<file path="config.mk">
export PLATFORM = asap7
export DESIGN_NAME = decoder_xx6812
export DESIGN_NICKNAME = d
export VERILOG_FILES = /design/src/rtl/xx6812_pkg.sv /design/src/rtl/decoder_xx6812_sync_edge_detect.sv /design/src/rtl/decoder_xx6812.sv
export SDC_FILE = /design/constraint.sdc
export NUM_CORES = 1
export LEC_CHECK = 0
export BUFFER_PORTS_ARGS = -buffer_cell BUFx3_ASAP7_75t_R
export CORE_MARGIN = 0.5
export CORE_UTILIZATION = 60
export CORNER = BC
export DETAILED_ROUTE_END_ITERATION = 12
export GPL_TIMING_DRIVEN = 0
export PLACE_DENSITY_LB_ADDON = 0.15
export SLEW_MARGIN = 40
export SYNTH_ARGS = -nofsm -noshare
export SYNTH_HDL_FRONTEND = slang
export SYNTH_SLANG_ARGS = --single-unit
</file>
<file path="constraint.sdc">
# times in ps, capacitances in fF
create_clock -name clock_12mhz -period 325 [get_ports clock_12mhz]
set_input_delay 32.5 -clock clock_12mhz [delete_from_list [all_inputs] [get_ports clock_12mhz]]
set_output_delay 32.5 -clock clock_12mhz [all_outputs]
set_load 10 [all_outputs]
</file>
<file path="src/rtl/xx6812_pkg.sv">
// Shared timing constants and state encoding for the xx6812 LED protocol.
// The strip encoder and this decoder both take their timing from here.
package xx6812_pkg;

  localparam int BITS_PER_LED   = 24;
  localparam int HIGH_THRESHOLD = 6;
  localparam int MAX_HIGH       = 24;
  localparam int LATCH_CYCLES   = 600;

  localparam int LOW_CNT_W  = 10;
  localparam int HIGH_CNT_W = 5;
  localparam int BIT_CNT_W  = 5;
  localparam int WORD_CNT_W = 8;

  typedef enum logic [1:0] {
    WAIT_LATCH = 2'd0,
    IDLE       = 2'd1,
    HIGH       = 2'd2,
    LOW        = 2'd3
  } dec_state_t;

  // high_count excludes the rise cycle, so a pulse of N clocks arrives here as N-1.
  function automatic logic classify_bit(input logic [HIGH_CNT_W-1:0] high_count);
    return (high_count >= HIGH_CNT_W'(HIGH_THRESHOLD - 1));
  endfunction

endpackage

</file>
<file path="src/rtl/decoder_xx6812_sync_edge_detect.sv">
// Two-flop synchronizer plus a delay flop giving a clean level and rise/fall strobes.
// Generic enough to sit in front of a uart_rx as well.
module sync_edge_detect (
  input  logic clk,
  input  logic rst,
  input  logic async_in,
  output logic sync_level,
  output logic rise,
  output logic fall
);

  logic s1_r;
  logic s2_r;
  logic s3_r;

  // Synchronizer chain and edge-detect delay stage.
  always_ff @(posedge clk or posedge rst) begin
    if (rst) begin
      s1_r <= 1'b0;
      s2_r <= 1'b0;
      s3_r <= 1'b0;
    end else begin
      s1_r <= async_in;
      s2_r <= s1_r;
      s3_r <= s2_r;
    end
  end

  assign sync_level = s2_r;
  assign rise       = s2_r & ~s3_r;
  assign fall       = ~s2_r & s3_r;

endmodule

</file>
<file path="src/rtl/decoder_xx6812.sv">
// One-wire xx6812 LED stream receiver: pulse-width bit decode, 24-bit GRB words, latch detection.
// Optional daisy-chain output serial_forward is enabled by defining XX6812_DECODER_FORWARD_EN.
module decoder_xx6812
  import xx6812_pkg::*;
(
  input  logic        clock_12mhz,
  input  logic        reset,
  input  logic        serial_data_in,
  output logic [23:0] parallel_data_out,
  output logic        data_valid,
  output logic [7:0]  led_index,
  output logic        frame_done,
  output logic        error
`ifdef XX6812_DECODER_FORWARD_EN
  ,
  output logic        serial_forward
`endif
);

  logic s2_s;
  logic rise_s;
  logic fall_s;

  dec_state_t state_r;
  dec_state_t next_state_s;

  logic [LOW_CNT_W-1:0]    low_count_r;
  logic [HIGH_CNT_W-1:0]   high_count_r;
  logic [BIT_CNT_W-1:0]    bit_count_r;
  logic [WORD_CNT_W-1:0]   word_count_r;
  logic [BITS_PER_LED-1:0] shift_r;

  logic wait_done_s;
  logic stuck_s;
  logic latch_s;
  logic bit_val_s;
  logic word_done_s;

  sync_edge_detect u_sync (
    .clk        (clock_12mhz),
    .rst        (reset),
    .async_in   (serial_data_in),
    .sync_level (s2_s),
    .rise       (rise_s),
    .fall       (fall_s)
  );

  assign wait_done_s = (state_r == WAIT_LATCH) && !s2_s &&
                       (low_count_r == LOW_CNT_W'(LATCH_CYCLES - 1));
  // Error fires on the MAX_HIGH-th high clock: the rise cycle plus MAX_HIGH-1 counted cycles.
  assign stuck_s     = (state_r == HIGH) && s2_s &&
                       (high_count_r == HIGH_CNT_W'(MAX_HIGH - 2));
  assign latch_s     = (state_r == LOW) && !rise_s && !s2_s &&
                       (low_count_r == LOW_CNT_W'(LATCH_CYCLES - 1));
  assign bit_val_s   = classify_bit(high_count_r);
  assign word_done_s = (state_r == HIGH) && fall_s &&
                       (bit_count_r == BIT_CNT_W'(BITS_PER_LED - 1));

  // State register.
  always_ff @(posedge clock_12mhz or posedge reset) begin
    if (reset) begin
      state_r <= WAIT_LATCH;
    end else begin
      state_r <= next_state_s;
    end
  end

  // Next-state decode.
  always_comb begin
    next_state_s = state_r;
    case (state_r)
      WAIT_LATCH: begin
        if (wait_done_s) next_state_s = IDLE;
        else             next_state_s = WAIT_LATCH;
      end
      IDLE: begin
        if (rise_s) next_state_s = HIGH;
        else        next_state_s = IDLE;
      end
      HIGH: begin
        if (stuck_s)     next_state_s = WAIT_LATCH;
        else if (fall_s) next_state_s = LOW;
        else             next_state_s = HIGH;
      end
      LOW: begin
        if (rise_s)       next_state_s = HIGH;
        else if (latch_s) next_state_s = IDLE;
        else              next_state_s = LOW;
      end
      default: next_state_s = WAIT_LATCH;
    endcase
  end

  // Counters, shift register and registered output pulses.
  always_ff @(posedge clock_12mhz or posedge reset) begin
    if (reset) begin
      low_count_r       <= '0;
      high_count_r      <= '0;
      bit_count_r       <= '0;
      word_count_r      <= '0;
      shift_r           <= '0;
      parallel_data_out <= 24'h000000;
      led_index         <= 8'h00;
      data_valid        <= 1'b0;
      frame_done        <= 1'b0;
      error             <= 1'b0;
    end else begin
      data_valid <= 1'b0;
      frame_done <= 1'b0;
      error      <= 1'b0;
      case (state_r)
        WAIT_LATCH: begin
          if (s2_s)              low_count_r <= '0;
          else if (!wait_done_s) low_count_r <= low_count_r + LOW_CNT_W'(1);
          else                   low_count_r <= '0;
        end
        IDLE: begin
          if (rise_s) high_count_r <= '0;
        end
        HIGH: begin
          if (stuck_s) begin
            error        <= 1'b1;
            shift_r      <= '0;
            bit_count_r  <= '0;
            word_count_r <= '0;
            low_count_r  <= '0;
          end else if (fall_s) begin
            low_count_r <= '0;
            if (word_done_s) begin
              parallel_data_out <= {shift_r[BITS_PER_LED-2:0], bit_val_s};
              data_valid        <= 1'b1;
              led_index         <= word_count_r;
              word_count_r      <= word_count_r + WORD_CNT_W'(1);
              bit_count_r       <= '0;
              shift_r           <= '0;
            end else begin
              shift_r     <= {shift_r[BITS_PER_LED-2:0], bit_val_s};
              bit_count_r <= bit_count_r + BIT_CNT_W'(1);
            end
          end else if (s2_s) begin
            high_count_r <= high_count_r + HIGH_CNT_W'(1);
          end
        end
        LOW: begin
          if (rise_s) begin
            high_count_r <= '0;
          end else if (latch_s) begin
            frame_done   <= 1'b1;
            word_count_r <= '0;
            if (bit_count_r != '0) begin
              error       <= 1'b1;
              shift_r     <= '0;
              bit_count_r <= '0;
            end
          end else begin
            low_count_r <= low_count_r + LOW_CNT_W'(1);
          end
        end
        default: begin
          low_count_r <= '0;
        end
      endcase
    end
  end

`ifdef XX6812_DECODER_FORWARD_EN
  logic fwd_en_r;

  // Forward gate opens after the first word of a frame and closes on latch or error.
  always_ff @(posedge clock_12mhz or posedge reset) begin
    if (reset) begin
      fwd_en_r       <= 1'b0;
      serial_forward <= 1'b0;
    end else begin
      if (latch_s || stuck_s) fwd_en_r <= 1'b0;
      else if (word_done_s)   fwd_en_r <= 1'b1;
      serial_forward <= s2_s & fwd_en_r;
    end
  end
`endif

endmodule

</file>
* Word level (Yosys, flattened, before mapping)
Index checks and enable logic that the tools add are counted.
** Storage, ports and cells
- Flip-flop bits (word level) :: 91
- Bits in latches :: 0
- RAM bits :: 0
- Bits in read-only memories :: 0
- Output and inout bits :: 35
- Word-level logic and storage cells :: 113
- Memories :: 0
** Cells by class
- Add/sub/neg operators :: 4
- $mul :: 0
- Divide/modulo/power cells :: 0
- $lt $le $gt $ge :: 1
- Eq/ne operators :: 16
- Shift operators :: 0
- Multiplexer cells :: 51
- Bitwise gates (word level) :: 5
- Reduce and logical (&&, ||, !) cells :: 22
** Operator list (count)
- $mux 23 :: 6
- $mux 10 :: 6
- $mux 5 :: 10
- $pmux 23 s2 :: 1
- $mux 8 :: 5
- $pmux 10 s3 :: 1
- $pmux 5 s2 :: 2
- $pmux 8 s2 :: 1
- $reduce_and 5->1 :: 3
- $mux 1 :: 13
- $add 10x1->10 const B :: 1
- $add 5x1->5 const B :: 2
- $eq 10x10->1 const B :: 1
- $eq 5x5->1 const B :: 2
- $ne 2x2->1 const B :: 5
- $logic_and 1x1->1 :: 9
- $add 8x1->8 const B :: 1
- $mux 2 :: 4
- $pmux 2 s4 :: 1
- $reduce_and 4->1 :: 2
- $ne 2x1->1 const B :: 3
- $ne 3x3->1 const B :: 2
- $ge 5x3->1 const B :: 1
- $reduce_bool 5->1 :: 1
- 10 further kinds :: 16

* Depth between registers and ports, before layout
Gate-level depths: netlist of run 1.
- Depth after elaboration :: 9
- Mapped depth :: 10
- Gate-level depth less buffers :: 6

* By module
Synthesis of run 1 repeated with hierarchy kept, for this count alone.
** Second synthesis, totals
- Cell total of the unflattened synthesis :: 412
- Area, all modules :: 64.444 um^2
** By module, submodules not included
- decoder_xx6812 :: times used 1, cells an instance 403, area an instance 62.854 um^2
- sync_edge_detect :: times used 1, cells an instance 9, area an instance 1.589 um^2

* Worst setup path after synthesis of run 1
OpenSTA, ideal clock, no wires.
- Kind :: register -> register
- Start :: register u_sync.s2_r, in the netlist u_sync.sync_level
- End :: register low_count_r[7]
- Setup time :: 14.6 ps
- Arrival :: 221.5 ps
- Required time :: 310.4 ps
- Setup slack :: 88.9 ps
- Cell stages (with the launch flop) :: 8
- Path buffers :: 1
- Clock period less this slack :: 236.1 ps
- Cells stage by stage :: DFFASRHQNx1 > BUFx6f > INVx6 > AND4x2 > AOI221x1 > OR4x1 > XOR2x2 > AND2x2
** On the way
- Word-level cells in the longest chain between the ends :: 7
** Ends and longest elaborated chain
- start, declared :: line decoder_xx6812_sync_edge_detect.sv:13 : logic s2_r;
- start signal, assigned :: line decoder_xx6812_sync_edge_detect.sv:24 : s2_r <= s1_r;
- $and 1x1->1 :: line decoder_xx6812_sync_edge_detect.sv:30 : assign rise = s2_r & ~s3_r;
- $logic_not 1->1 :: line decoder_xx6812.sv:53 : assign latch_s = (state_r == LOW) && !rise_s && !s2_s &&
- $logic_and 1x1->1 (3 in a row) :: line decoder_xx6812.sv:53
- $ne 2x2->1 (no line)
- $reduce_and 4->1 (no line)
- end signal, assigned :: line decoder_xx6812.sv:114 : else if (!wait_done_s) low_count_r <= low_count_r + LOW_CNT_W'(1);
- end signal, assigned :: line decoder_xx6812.sv:156 : low_count_r <= low_count_r + LOW_CNT_W'(1);
- end, declared :: line decoder_xx6812.sv:27 : logic [LOW_CNT_W-1:0] low_count_r;
Several ways; a longest one is shown, not always the timed one.
A chain may end at the register's enable or synchronous reset.

* Worst setup path after layout of run 1
Ends and elaborated chain as after synthesis.

==> results.ini, run 1 <==
[timing]
drv_slew = 0
worst_pin_slew_ps = 95.6
post-route-period-util_pct = 78.9
setup_viol = 0
max_freq_mhz = 3900
maxSlewHeadroom_pct = 70.1
period_needed_ps = 256
fin_tns_setup_ps = 0
fin_skew_ps = 4.52
hold_viol = 0
rsz0062_at_grt = false

[global_routing]
grt_pass1_vias = 3686
grt-ovfl-total = 0
grt_max_degree = 37
grt_pass1_wl_um = 1630
grtUsageTotal_pct = 9.86

[power_and_ir_drop]
leakagePower_nw = 38.3
power.density_nw_per_um2 = 7080
vdd_drop_max_mv = 2.71

[yosys]
synth_common_cells = 91 x DFFASRHQNx1, 57 x INVx1, 44 x NAND2x1
synth_area_um2 = 63.2
ys_warn_count = 1
ys_seq_area_share_pct = 54.6
post-synth-top-count-cell = DFFASRHQNx1
synthArstFlopShare_pct = 100
synth_cell_types = 36
ys_ff_latch = 91
avgSynthCellArea_um2 = 0.159
yosys-top-cells-area = DFFASRHQNx1 55%, OA21x2 6.9%, NAND2x1 6.1%
yosys.area.top_type_share_pct = 54.6
synth_ff_type = DFFASRHQNx1
syn_inst = 398
synth.largest_area_cell = DFFASRHQNx1

[cells_and_area]
drive_above_1_share_pct = 27.5
num-nets-final = 545
antenna_cells = 0
area_growth_pct = 18.6
multiInputGateArea_um2 = 24.0
fin_area_um2 = 75.0
regArea_um2 = 34.5
fillers = 489

[detailed_routing]
drc = 0
wl_per_cell_um = 1.50
antenna_left = 0
dr.pass1.iters = 2
vias_per_cell = 6.41
routed_wl_um = 929
vias = 3968
first_iter_violations = 107

[setup_path]
crit_required_ps = 360
r2r_start = u_sync.sync_level$_DFF_PP0_
critical_path_class = reg -> reg
cp-end-kind = flop
reg2reg_slack_ps = 69
r2r_cells = 7
reg2reg_to = low_count_r[7]$_DFFE_PP0P_
critPathMaxFanout = 8
critPathLaunchType = flop
arrival_ps = 292
startpoint = u_sync.sync_level$_DFF_PP0_
crit_end = low_count_r[7]$_DFFE_PP0P_

[floorplan]
ios = 38
core_area_um2 = 102
die_w_um = 11.3
dieArea_um2 = 127
start_util_pct = 62.0
die_y_um = 11.3
num_rows = 37

[run]
maxCapViolCount = 0

[clocking]
cts_buffer_depth = 2
clk_latency_ps = 48
cts_buffers = 9
cts_tree = done
cts-htree-levels = 3
clockRootBuffer = BUFx2
cts_sinks = 91
cts.clk_slew.worst_paths_ps = 30

[place]
port_buffers = 37
dpl_cell_area_um2 = 73.2
post-dp-hpwl_um = 686
gp_congestion = 0.523

[run_status]
outcome = finished clean

[worst_hold_path]
hold_class = in -> reg
hold_path_depth = 3

-- routing by layer --
layer | up-vias | GRT usage, % | routed length [um]
M1 | 1527 | - | -
M2 | 2195 | 25.0 | 360
M3 | 220 | 19.2 | 472
M4 | 26 | 1.58 | 76
M5 | 0 | 3.11 | 20
M6 | 0 | 0 | 0
M7 | - | 0 | 0
-- where the power goes --
part | leakage [nW] | switching, mW | internal, mW | total (mW)
registers | 9.12 | 0.0106 | 0.242 | 0.252
clock network | 1.13 | 0.132 | 0.101 | 0.233
logic | 28.0 | 0.0270 | 0.0182 | 0.0452
-- cell type report --
| class | count | area share (%) |
|---|---|---|
| clock buffers | 13 | 1.89 |
| multi-input cells | 230 | 32.1 |
| flip-flops and latches | 91 | 46.0 |
| inverters | 58 | 3.52 |
| tie cells | 91 | 5.31 |
| well taps | 74 | 2.88 |
| repair buffers | 43 | 5.56 |
| clock inverters | 1 | 0.0972 |
| plain buffers | 18 | 2.72 |
-- timing repair --
action,4_1_cts,5_1_grt
endpoints found under the hold margin,22,2
hold buffers,3,1
resized for setup,0,0
setup buffers,0,0
-- stage by stage --
| stage | instances | util (%) | worst slack [ps] | hold WS, ps | power, mW |
|---|---|---|---|---|---|
| global placement | 599 | 71.2 | 75.2 | 31.3 | 0.300 |
| global route | 619 | 73.6 | 62.2 | 0.856 | 0.549 |
| detailed placement | 601 | 71.8 | 75.5 | 31.6 | 0.304 |
| floorplan | 488 | - | 88.9 | 22.5 | 0.297 |
| finish | 619 | 73.6 | 68.6 | 3.20 | 0.531 |
| CTS | 618 | 73.5 | 70.6 | 0.0204 | 0.533 |
-- registers in the layout, indices dropped and copies added, names as in the netlist --
signal / cells
state_r: 2
shift_r: 23
frame_done: 1
high_count_r: 5
bit_count_r: 5
parallel_data_out: 24
u_sync.sync_level: 1
data_valid: 1
word_count_r: 8
led_index: 8
u_sync.s3_r: 1
u_sync.s1_r: 1
low_count_r: 10
error: 1
-- critical path: stages, from the launching register on --
cell and delay (ps):
DFFASRHQNx1 46, BUFx6f 19, INVx6 7, AND4x2 31, AOI221x1 48, OR4x1 47, XOR2x2 28, AND2x2 14
-- worst min-delay path by stage --
stage                                startpoint                                 to  slack [ps]
final                            serial_data_in              u_sync.s1_r$_DFF_PP0_           3
after global routing             serial_data_in              u_sync.s1_r$_DFF_PP0_         0.9
after CTS                                 reset  parallel_data_out[17]$_DFFE_PP0P_        0.02
after detailed placement  u_sync.s1_r$_DFF_PP0_        u_sync.sync_level$_DFF_PP0_          32
after global placement    u_sync.s1_r$_DFF_PP0_        u_sync.sync_level$_DFF_PP0_          31
after floorplan                  serial_data_in              u_sync.s1_r$_DFF_PP0_          23
-- cell usage in the layout (no fill, tap or decap), types with 2 or more instances in the layout --
master / n
DFFASRHQNx1: 91
BUFx8: 3
BUFx16f: 2
AO32x1: 2
OAI21x1: 8
OR5x1: 2
OR4x1: 5
OAI22x1: 24
OA21x2: 43
OA211x2: 2
AND3x1: 10
BUFx2: 21
AO21x1: 19
BUFx6f: 4
INVx1: 56
AND5x1: 3
XOR2x2: 2
INVx3: 2
TIEHIx1: 91
BUFx12f: 2
NOR2x1: 10
AO221x1: 3
OR3x1: 12
OR2x2: 9
AOI21x1: 4
BUFx3: 41
AND2x2: 12
NAND2x1: 44
AND4x1: 7
-- logic make-up after synthesis --
group / count (synthesis) / share of synthesized area (%)
and+or+nand+nor: 119 / 17.7
AOI/OAI and AO/OA: 108 / 19.6
DFF: 91 / 54.6
buffers and inverters: 76 / 7.36
xor gates and xnor gates: 3 / 0.761
other: 1 / 0.0692
Power figures use the tool's default switching activity.
==> run 2, diff against run 1 <==
==> constraint.sdc (replaced) <==
# times in ps, capacitances in fF
create_clock -name clock_12mhz -period 250 [get_ports clock_12mhz]
set_input_delay 25 -clock clock_12mhz [delete_from_list [all_inputs] [get_ports clock_12mhz]]
set_output_delay 25 -clock clock_12mhz [all_outputs]
set_load 10 [all_outputs]
==> run 2 against run 1 <==
Net effect:
- cell count grew 1.3%
- highest routed layer unchanged
- utilization grew 0.86 points
- wire length grew 1.2%
- count of clock-buffer cells in the layout is the same
- worst hold slack gained 2.5 ps
- largest power group unchanged
- largest cell class unchanged
- critical path type unchanged
- global-route usage is essentially flat
==> results.ini, run 2 (synthesis results as in run 1) <==
[timing]
worst_pin_slew_ps = 63.1  ; -32.5 ps
fin_tns_setup_ps = 0  ; unchanged
max_freq_mhz = 4170  ; +7.0%
period_needed_ps = 240  ; -16.7 ps
maxSlewHeadroom_pct = 80.3  ; +10 points
drv_slew = 0  ; unchanged
setup_viol = 0  ; unchanged
fin_skew_ps = 4.23  ; -0.290 ps
hold_viol = 0  ; unchanged
post-route-period-util_pct = 95.9  ; +17 points
rsz0062_at_grt = false

[cells_and_area]
fillers = 490  ; +0.20%
antenna_cells = 0  ; unchanged
area_growth_pct = 20.0
regArea_um2 = 34.5  ; unchanged
largest_reg_flops = 24  ; unchanged
reg_top3 = parallel_data_out (24), shift_r (23), low_count_r (10)
utilization_pct = 74.4  ; +0.86 points
drive_above_1_share_pct = 28.8  ; +1.2 points
multiInputGateArea_um2 = 24.1  ; +0.24%
largest-register = parallel_data_out
layout_common_cells = 91 x DFFASRHQNx1, 91 x TIEHIx1, 56 x INVx1, 49 x BUFx3
num-nets-final = 553  ; +1.5%

[power_and_ir_drop]
power_mw = 0.696  ; +31%
leakagePower_nw = 39.5  ; +3.2%
power.density_nw_per_um2 = 9170  ; +30%
vdd_drop_max_mv = 3.73  ; +37%

[floorplan]
num_rows = 37  ; unchanged
core_area_um2 = 102  ; unchanged
die_y_um = 11.3  ; unchanged
die_w_um = 11.3  ; unchanged
dieArea_um2 = 127  ; unchanged
ios = 38  ; unchanged
start_util_pct = 62.0  ; unchanged

[detailed_routing]
vias = 4012  ; +1.1%
first_iter_violations = 106  ; -0.93%
drc = 0  ; unchanged
dr.pass1.iters = 3  ; +1
antenna_left = 0  ; unchanged
wl_per_cell_um = 1.50  ; -0.11%
vias_per_cell = 6.40  ; -0.18%
routed_wl_um = 940  ; +1.2%

[clocking]
clockRootBuffer = BUFx2
clk_latency_ps = 48  ; about the same
cts_sinks = 91  ; unchanged
cts-htree-levels = 3  ; unchanged
cts_tree = done
cts_buffer_depth = 2  ; unchanged
cts_buffers = 9  ; unchanged
cts.clk_slew.worst_paths_ps = 29  ; about the same

[run_status]
outcome = finished clean

[setup_path]
critPathLaunchType = flop
critPathMaxFanout = 10  ; +2
critical_path_class = reg -> reg
crit_required_ps = 285  ; -75 ps
reg2reg_slack_ps = 10  ; -58 ps
r2r_start = state_r[1]$_DFF_PP0_
cp-end-kind = flop
reg2reg_to = parallel_data_out[17]$_DFFE_PP0P_
arrival_ps = 275  ; -17 ps
r2r_cells = 9  ; +2

[global_routing]
grt_pass1_wl_um = 1630  ; +0.31%
grt-ovfl-total = 0  ; unchanged
grt_pass1_vias = 3704  ; +0.49%
grt_max_degree = 37  ; unchanged
grtUsageTotal_pct = 9.90  ; +0.046 points

[place]
port_buffers = 37  ; unchanged
post-dp-hpwl_um = 686  ; unchanged
gp_congestion = 0.523  ; unchanged

[run]
maxCapViolCount = 0  ; unchanged

[worst_hold_path]
hold_class = in -> async

run 2: cell types whose count changed in the layout (fill, tap and decap cells not counted), sizes merged:
cell / before / now
BUF: 74 / 82
run 2: timing repair:
item,4_1_cts,5_1_grt
endpoints found under the hold margin,22,0
setup buffers,3,4
hold buffers,5,0
pin swaps,1,3
gates resized for setup,2,3
endpoints found under the setup margin,41,49
run 2: critical path: stages, from the launching register on:
cell and delay, ps:
DFFASRHQNx1 44, BUFx3 20, INVx1 18, NAND2x2 13
OR4x1 28, BUFx3 20, INVx1 13, BUFx3 24
BUFx3 23, OA21x2 18
run 2: worst max path at each step:
stage | from | slack [ps] | depth (start not counted) | endpoint
2_1_floorplan | u_sync.sync_level$_DFF_PP0_ | 14 | 7 | low_count_r[7]$_DFFE_PP0P_
3_3_place_gp | u_sync.sync_level$_DFF_PP0_ | 0.2 | 7 | low_count_r[7]$_DFFE_PP0P_
3_5_place_dp | u_sync.sync_level$_DFF_PP0_ | 0.5 | 7 | low_count_r[7]$_DFFE_PP0P_
4_1_cts | state_r[1]$_DFF_PP0_ | 0.09 | 10 | parallel_data_out[13]$_DFFE_PP0P_
5_1_grt | state_r[1]$_DFF_PP0_ | 3 | 9 | parallel_data_out[17]$_DFFE_PP0P_
6_report | state_r[1]$_DFF_PP0_ | 10 | 9 | parallel_data_out[17]$_DFFE_PP0P_
run 2: area by class of cell:
class                   instances  share of cell area (%)
flip-flops and latches         91                    45.5
multi-input cells             230                    31.8
repair buffers                 51                    6.47
tie cells                      91                    5.24
inverters                      58                    3.48
well taps                      74                    2.84
plain buffers                  18                    2.79
clock buffers                  13                    1.86
clock inverters                 1                  0.0961
run 2: report_power, final:
part	total (mW)	switching [mW]	internal, mW
clock	0.303	0.172	0.131
sequential	0.328	0.0133	0.314
combinational	0.0649	0.0369	0.0279
total	0.696	0.222	0.474
run 2: per-layer routing:
layer	vias up	routed length, um	GRT usage [%]
M7	-	0	0
M6	0	0	0
M5	0	21	3.14
M4	28	79	1.55
M3	226	475	19.3
M2	2215	364	25.1
M1	1543	-	-
run 2: through the flow:
step / hold WS (ps) / cells / setup WS [ps] / area, um^2
after global routing: 2.40 / 627 / 2.63 / 75.9
after detailed placement: 25.2 / 601 / 0.510 / 73.2
final: 5.73 / 627 / 10.3 / 75.9
after CTS: 5.08 / 623 / 0.0919 / 75.4
after floorplan: 15.0 / 488 / 13.9 / 67.2
after global placement: 25.2 / 599 / 0.201 / 72.6
==> run 3, diff against run 2 <==
--- a/config.mk
+++ b/config.mk
@@ -6,6 +6,7 @@
 export NUM_CORES = 1
 export LEC_CHECK = 0
 export BUFFER_PORTS_ARGS = -buffer_cell BUFx3_ASAP7_75t_R
+export CORE_ASPECT_RATIO = 0.75
 export CORE_MARGIN = 0.5
 export CORE_UTILIZATION = 60
 export CORNER = BC
==> run 3 against run 2 <==
Net effect:
- register-to-register slack barely moved
- count of clock-buffer cells in the layout unchanged
- utilization about the same
- via count grew 3.2%
==> results.ini, run 3 (synthesis results as in run 1) <==
[global_routing]
grtUsageTotal_pct = 10.1  ; +0.24 points
grt_pass1_vias = 3585  ; -3.2%
grt-ovfl-total = 0  ; unchanged
grt_pass1_wl_um = 1660  ; +2.0%
grt_max_degree = 34  ; -8.1%

[timing]
fin_skew_ps = 3.25  ; -0.981 ps
maxSlewHeadroom_pct = 77.8  ; -2.4 points
drv_slew = 0  ; unchanged
rsz0062_at_grt = false
worst_pin_slew_ps = 70.9  ; +7.81 ps
setup_viol = 0  ; unchanged
period_needed_ps = 241  ; +0.909 ps
hold_viol = 0  ; unchanged
max_freq_mhz = 4160  ; -0.38%
post-route-period-util_pct = 96.2  ; +0.36 points
final_critical_path_setup_slack_ps = 9.39  ; -0.909 ps

[detailed_routing]
dr.pass1.iters = 4  ; +1
wl_m2_um = 403  ; +11%
vias = 4139  ; +3.2%
wl_m3_um = 500  ; +5.3%
routed_wl_um = 1010  ; +7.2%
antenna_left = 0  ; unchanged
vias_per_cell = 6.72  ; +5.0%
first_iter_violations = 101  ; -4.7%
top_layer = M5
m4WireLength_um = 82  ; +3.8%
wl_per_cell_um = 1.64  ; +9.1%
drc = 0  ; unchanged

[setup_path]
crit_required_ps = 283  ; -2 ps
critPathLaunchType = flop
startpoint = low_count_r[0]$_DFFE_PP0P_
r2r_cells = 7  ; -2
arrival_ps = 274  ; about the same
cp_cell_sequence = NOR3x1 > AND5x1 > AOI211x1 > NOR3x2 > NAND2x2 > BUFx6f > OAI22x1
critPathMaxFanout = 10  ; unchanged
reg2reg_slack_ps = 9  ; about the same
cp-end-kind = flop
critical_path_class = reg -> reg
crit_end = shift_r[1]$_DFFE_PP0P_
r2r_start = low_count_r[0]$_DFFE_PP0P_
reg2reg_to = shift_r[1]$_DFFE_PP0P_
slowest_delay_ps = 56  ; +13 ps
crit_slowest_cell = DFFASRHQNx1

[floorplan]
dieArea_um2 = 127  ; +0.19%
die_w_um = 12.9  ; +14%
core_area_um2 = 102  ; -0.24%
start_util_pct = 62.2  ; +0.15 points
num_rows = 32  ; -14%
die_y_um = 9.89  ; -12%
ios = 38  ; unchanged

[worst_hold_path]
hold_class = in -> reg
hp-start = serial_data_in

[cells_and_area]
regArea_um2 = 34.5  ; unchanged
largest_reg_flops = 24  ; unchanged
utilization_pct = 74.4  ; about the same
largest-register = parallel_data_out
drive_above_1_share_pct = 28.6  ; -0.13 points
fillers = 498  ; +1.6%
multiInputGateArea_um2 = 24.1  ; unchanged
area_growth_pct = 19.7
layout_common_cells = 91 x DFFASRHQNx1, 91 x TIEHIx1, 56 x INVx1, 46 x BUFx3
num-nets-final = 550  ; -0.54%
antenna_cells = 0  ; unchanged
reg_top3 = parallel_data_out (24), shift_r (23), low_count_r (10)

[clocking]
cts_buffer_depth = 2  ; unchanged
cts-htree-levels = 3  ; unchanged
cts_buffers = 9  ; unchanged
cts_tree = done
clockRootBuffer = BUFx4
clk_latency_ps = 48  ; about the same
cts.clk_slew.worst_paths_ps = 19  ; -10 ps
cts_sinks = 91  ; unchanged

[run_status]
outcome = finished clean

[power_and_ir_drop]
power.density_nw_per_um2 = 9810  ; +7.0%
leakagePower_nw = 39.4  ; -0.15%
vdd_drop_max_mv = 3.67  ; -1.5%

[place]
port_buffers = 37  ; unchanged
gp_congestion = 0.546  ; +4.4%
post-dp-hpwl_um = 713  ; +4.0%
dpl_worst_slack_ps = -2.93  ; -3.44 ps

[run]
maxCapViolCount = 0  ; unchanged

[run 3: cell count changes in the layout (fill, tap and decap cells not counted)]
cell / change
BUFx8: -2
BUFx12: +1
INVx3: +2
BUFx4: +9
BUFx3: -3
BUFx2: -8
[run 3: worst min-delay path by stage]
stage | endpoint | slack, ps | depth (start not counted)
after floorplan | u_sync.s1_r$_DFF_PP0_ | 15 | 0
after global placement | u_sync.s1_r$_DFF_PP0_ | 25 | 1
after detailed placement | u_sync.s1_r$_DFF_PP0_ | 25 | 1
after CTS | u_sync.s1_r$_DFF_PP0_ | 8 | 4
after global routing | u_sync.s1_r$_DFF_PP0_ | 7 | 4
final | u_sync.s1_r$_DFF_PP0_ | 9 | 4
[run 3: layout make-up]
class                           count  area share, %
Timing Repair Buffer               48           6.14
Inverter                           58           3.49
Buffer                             18           2.79
Sequential cell                    91           45.6
Clock buffer                       13           2.16
Tie cell                           91           5.26
Tap cell                           64           2.47
Multi-Input combinational cell    230           31.8
Clock inverter                      3          0.289
[run 3: power breakdown]
part / internal, mW / switching, mW
clock network: 0.169 / 0.180
registers: 0.315 / 0.0124
logic: 0.0280 / 0.0383
[run 3: what timing repair did]
action                                  4_1_cts  5_1_grt
endpoints found under the hold margin        26        0
endpoints found under the setup margin       28       49
setup buffers                                 2        2
pin swaps                                     1        1
resized for setup                             0        5
hold buffers                                  5        0
[run 3: critical path, delay by kind of cell, from the launching register on]
family,cells,cell delay [ps]
buf+inv,1,21
compound gates,2,45
simple gates,4,96
flops,1,56
[run 3: layer usage]
layer  global-route usage [%]  vias up
M6                          0        0
M4                       3.22       40
M5                       2.60        0
M7                          0        -
M3                       19.2      225
M1                          -     1539
M2                       25.4     2335
[run 3: through the flow]
step / hold slack [ps] / cells / TNS [ps] / cell area, um^2 / power, mW
finish: 9.17 / 616 / 0 / 75.7 / 0.743
CTS: 7.54 / 614 / 0 / 75.4 / 0.740
detailed placement: 25.2 / 591 / -10.5 / 72.9 / 0.396
global route: 7.25 / 616 / 0 / 75.7 / 0.767
global placement: 25.2 / 589 / -0.778 / 72.3 / 0.391
floorplan: 15.0 / 488 / 0 / 67.2 / 0.386
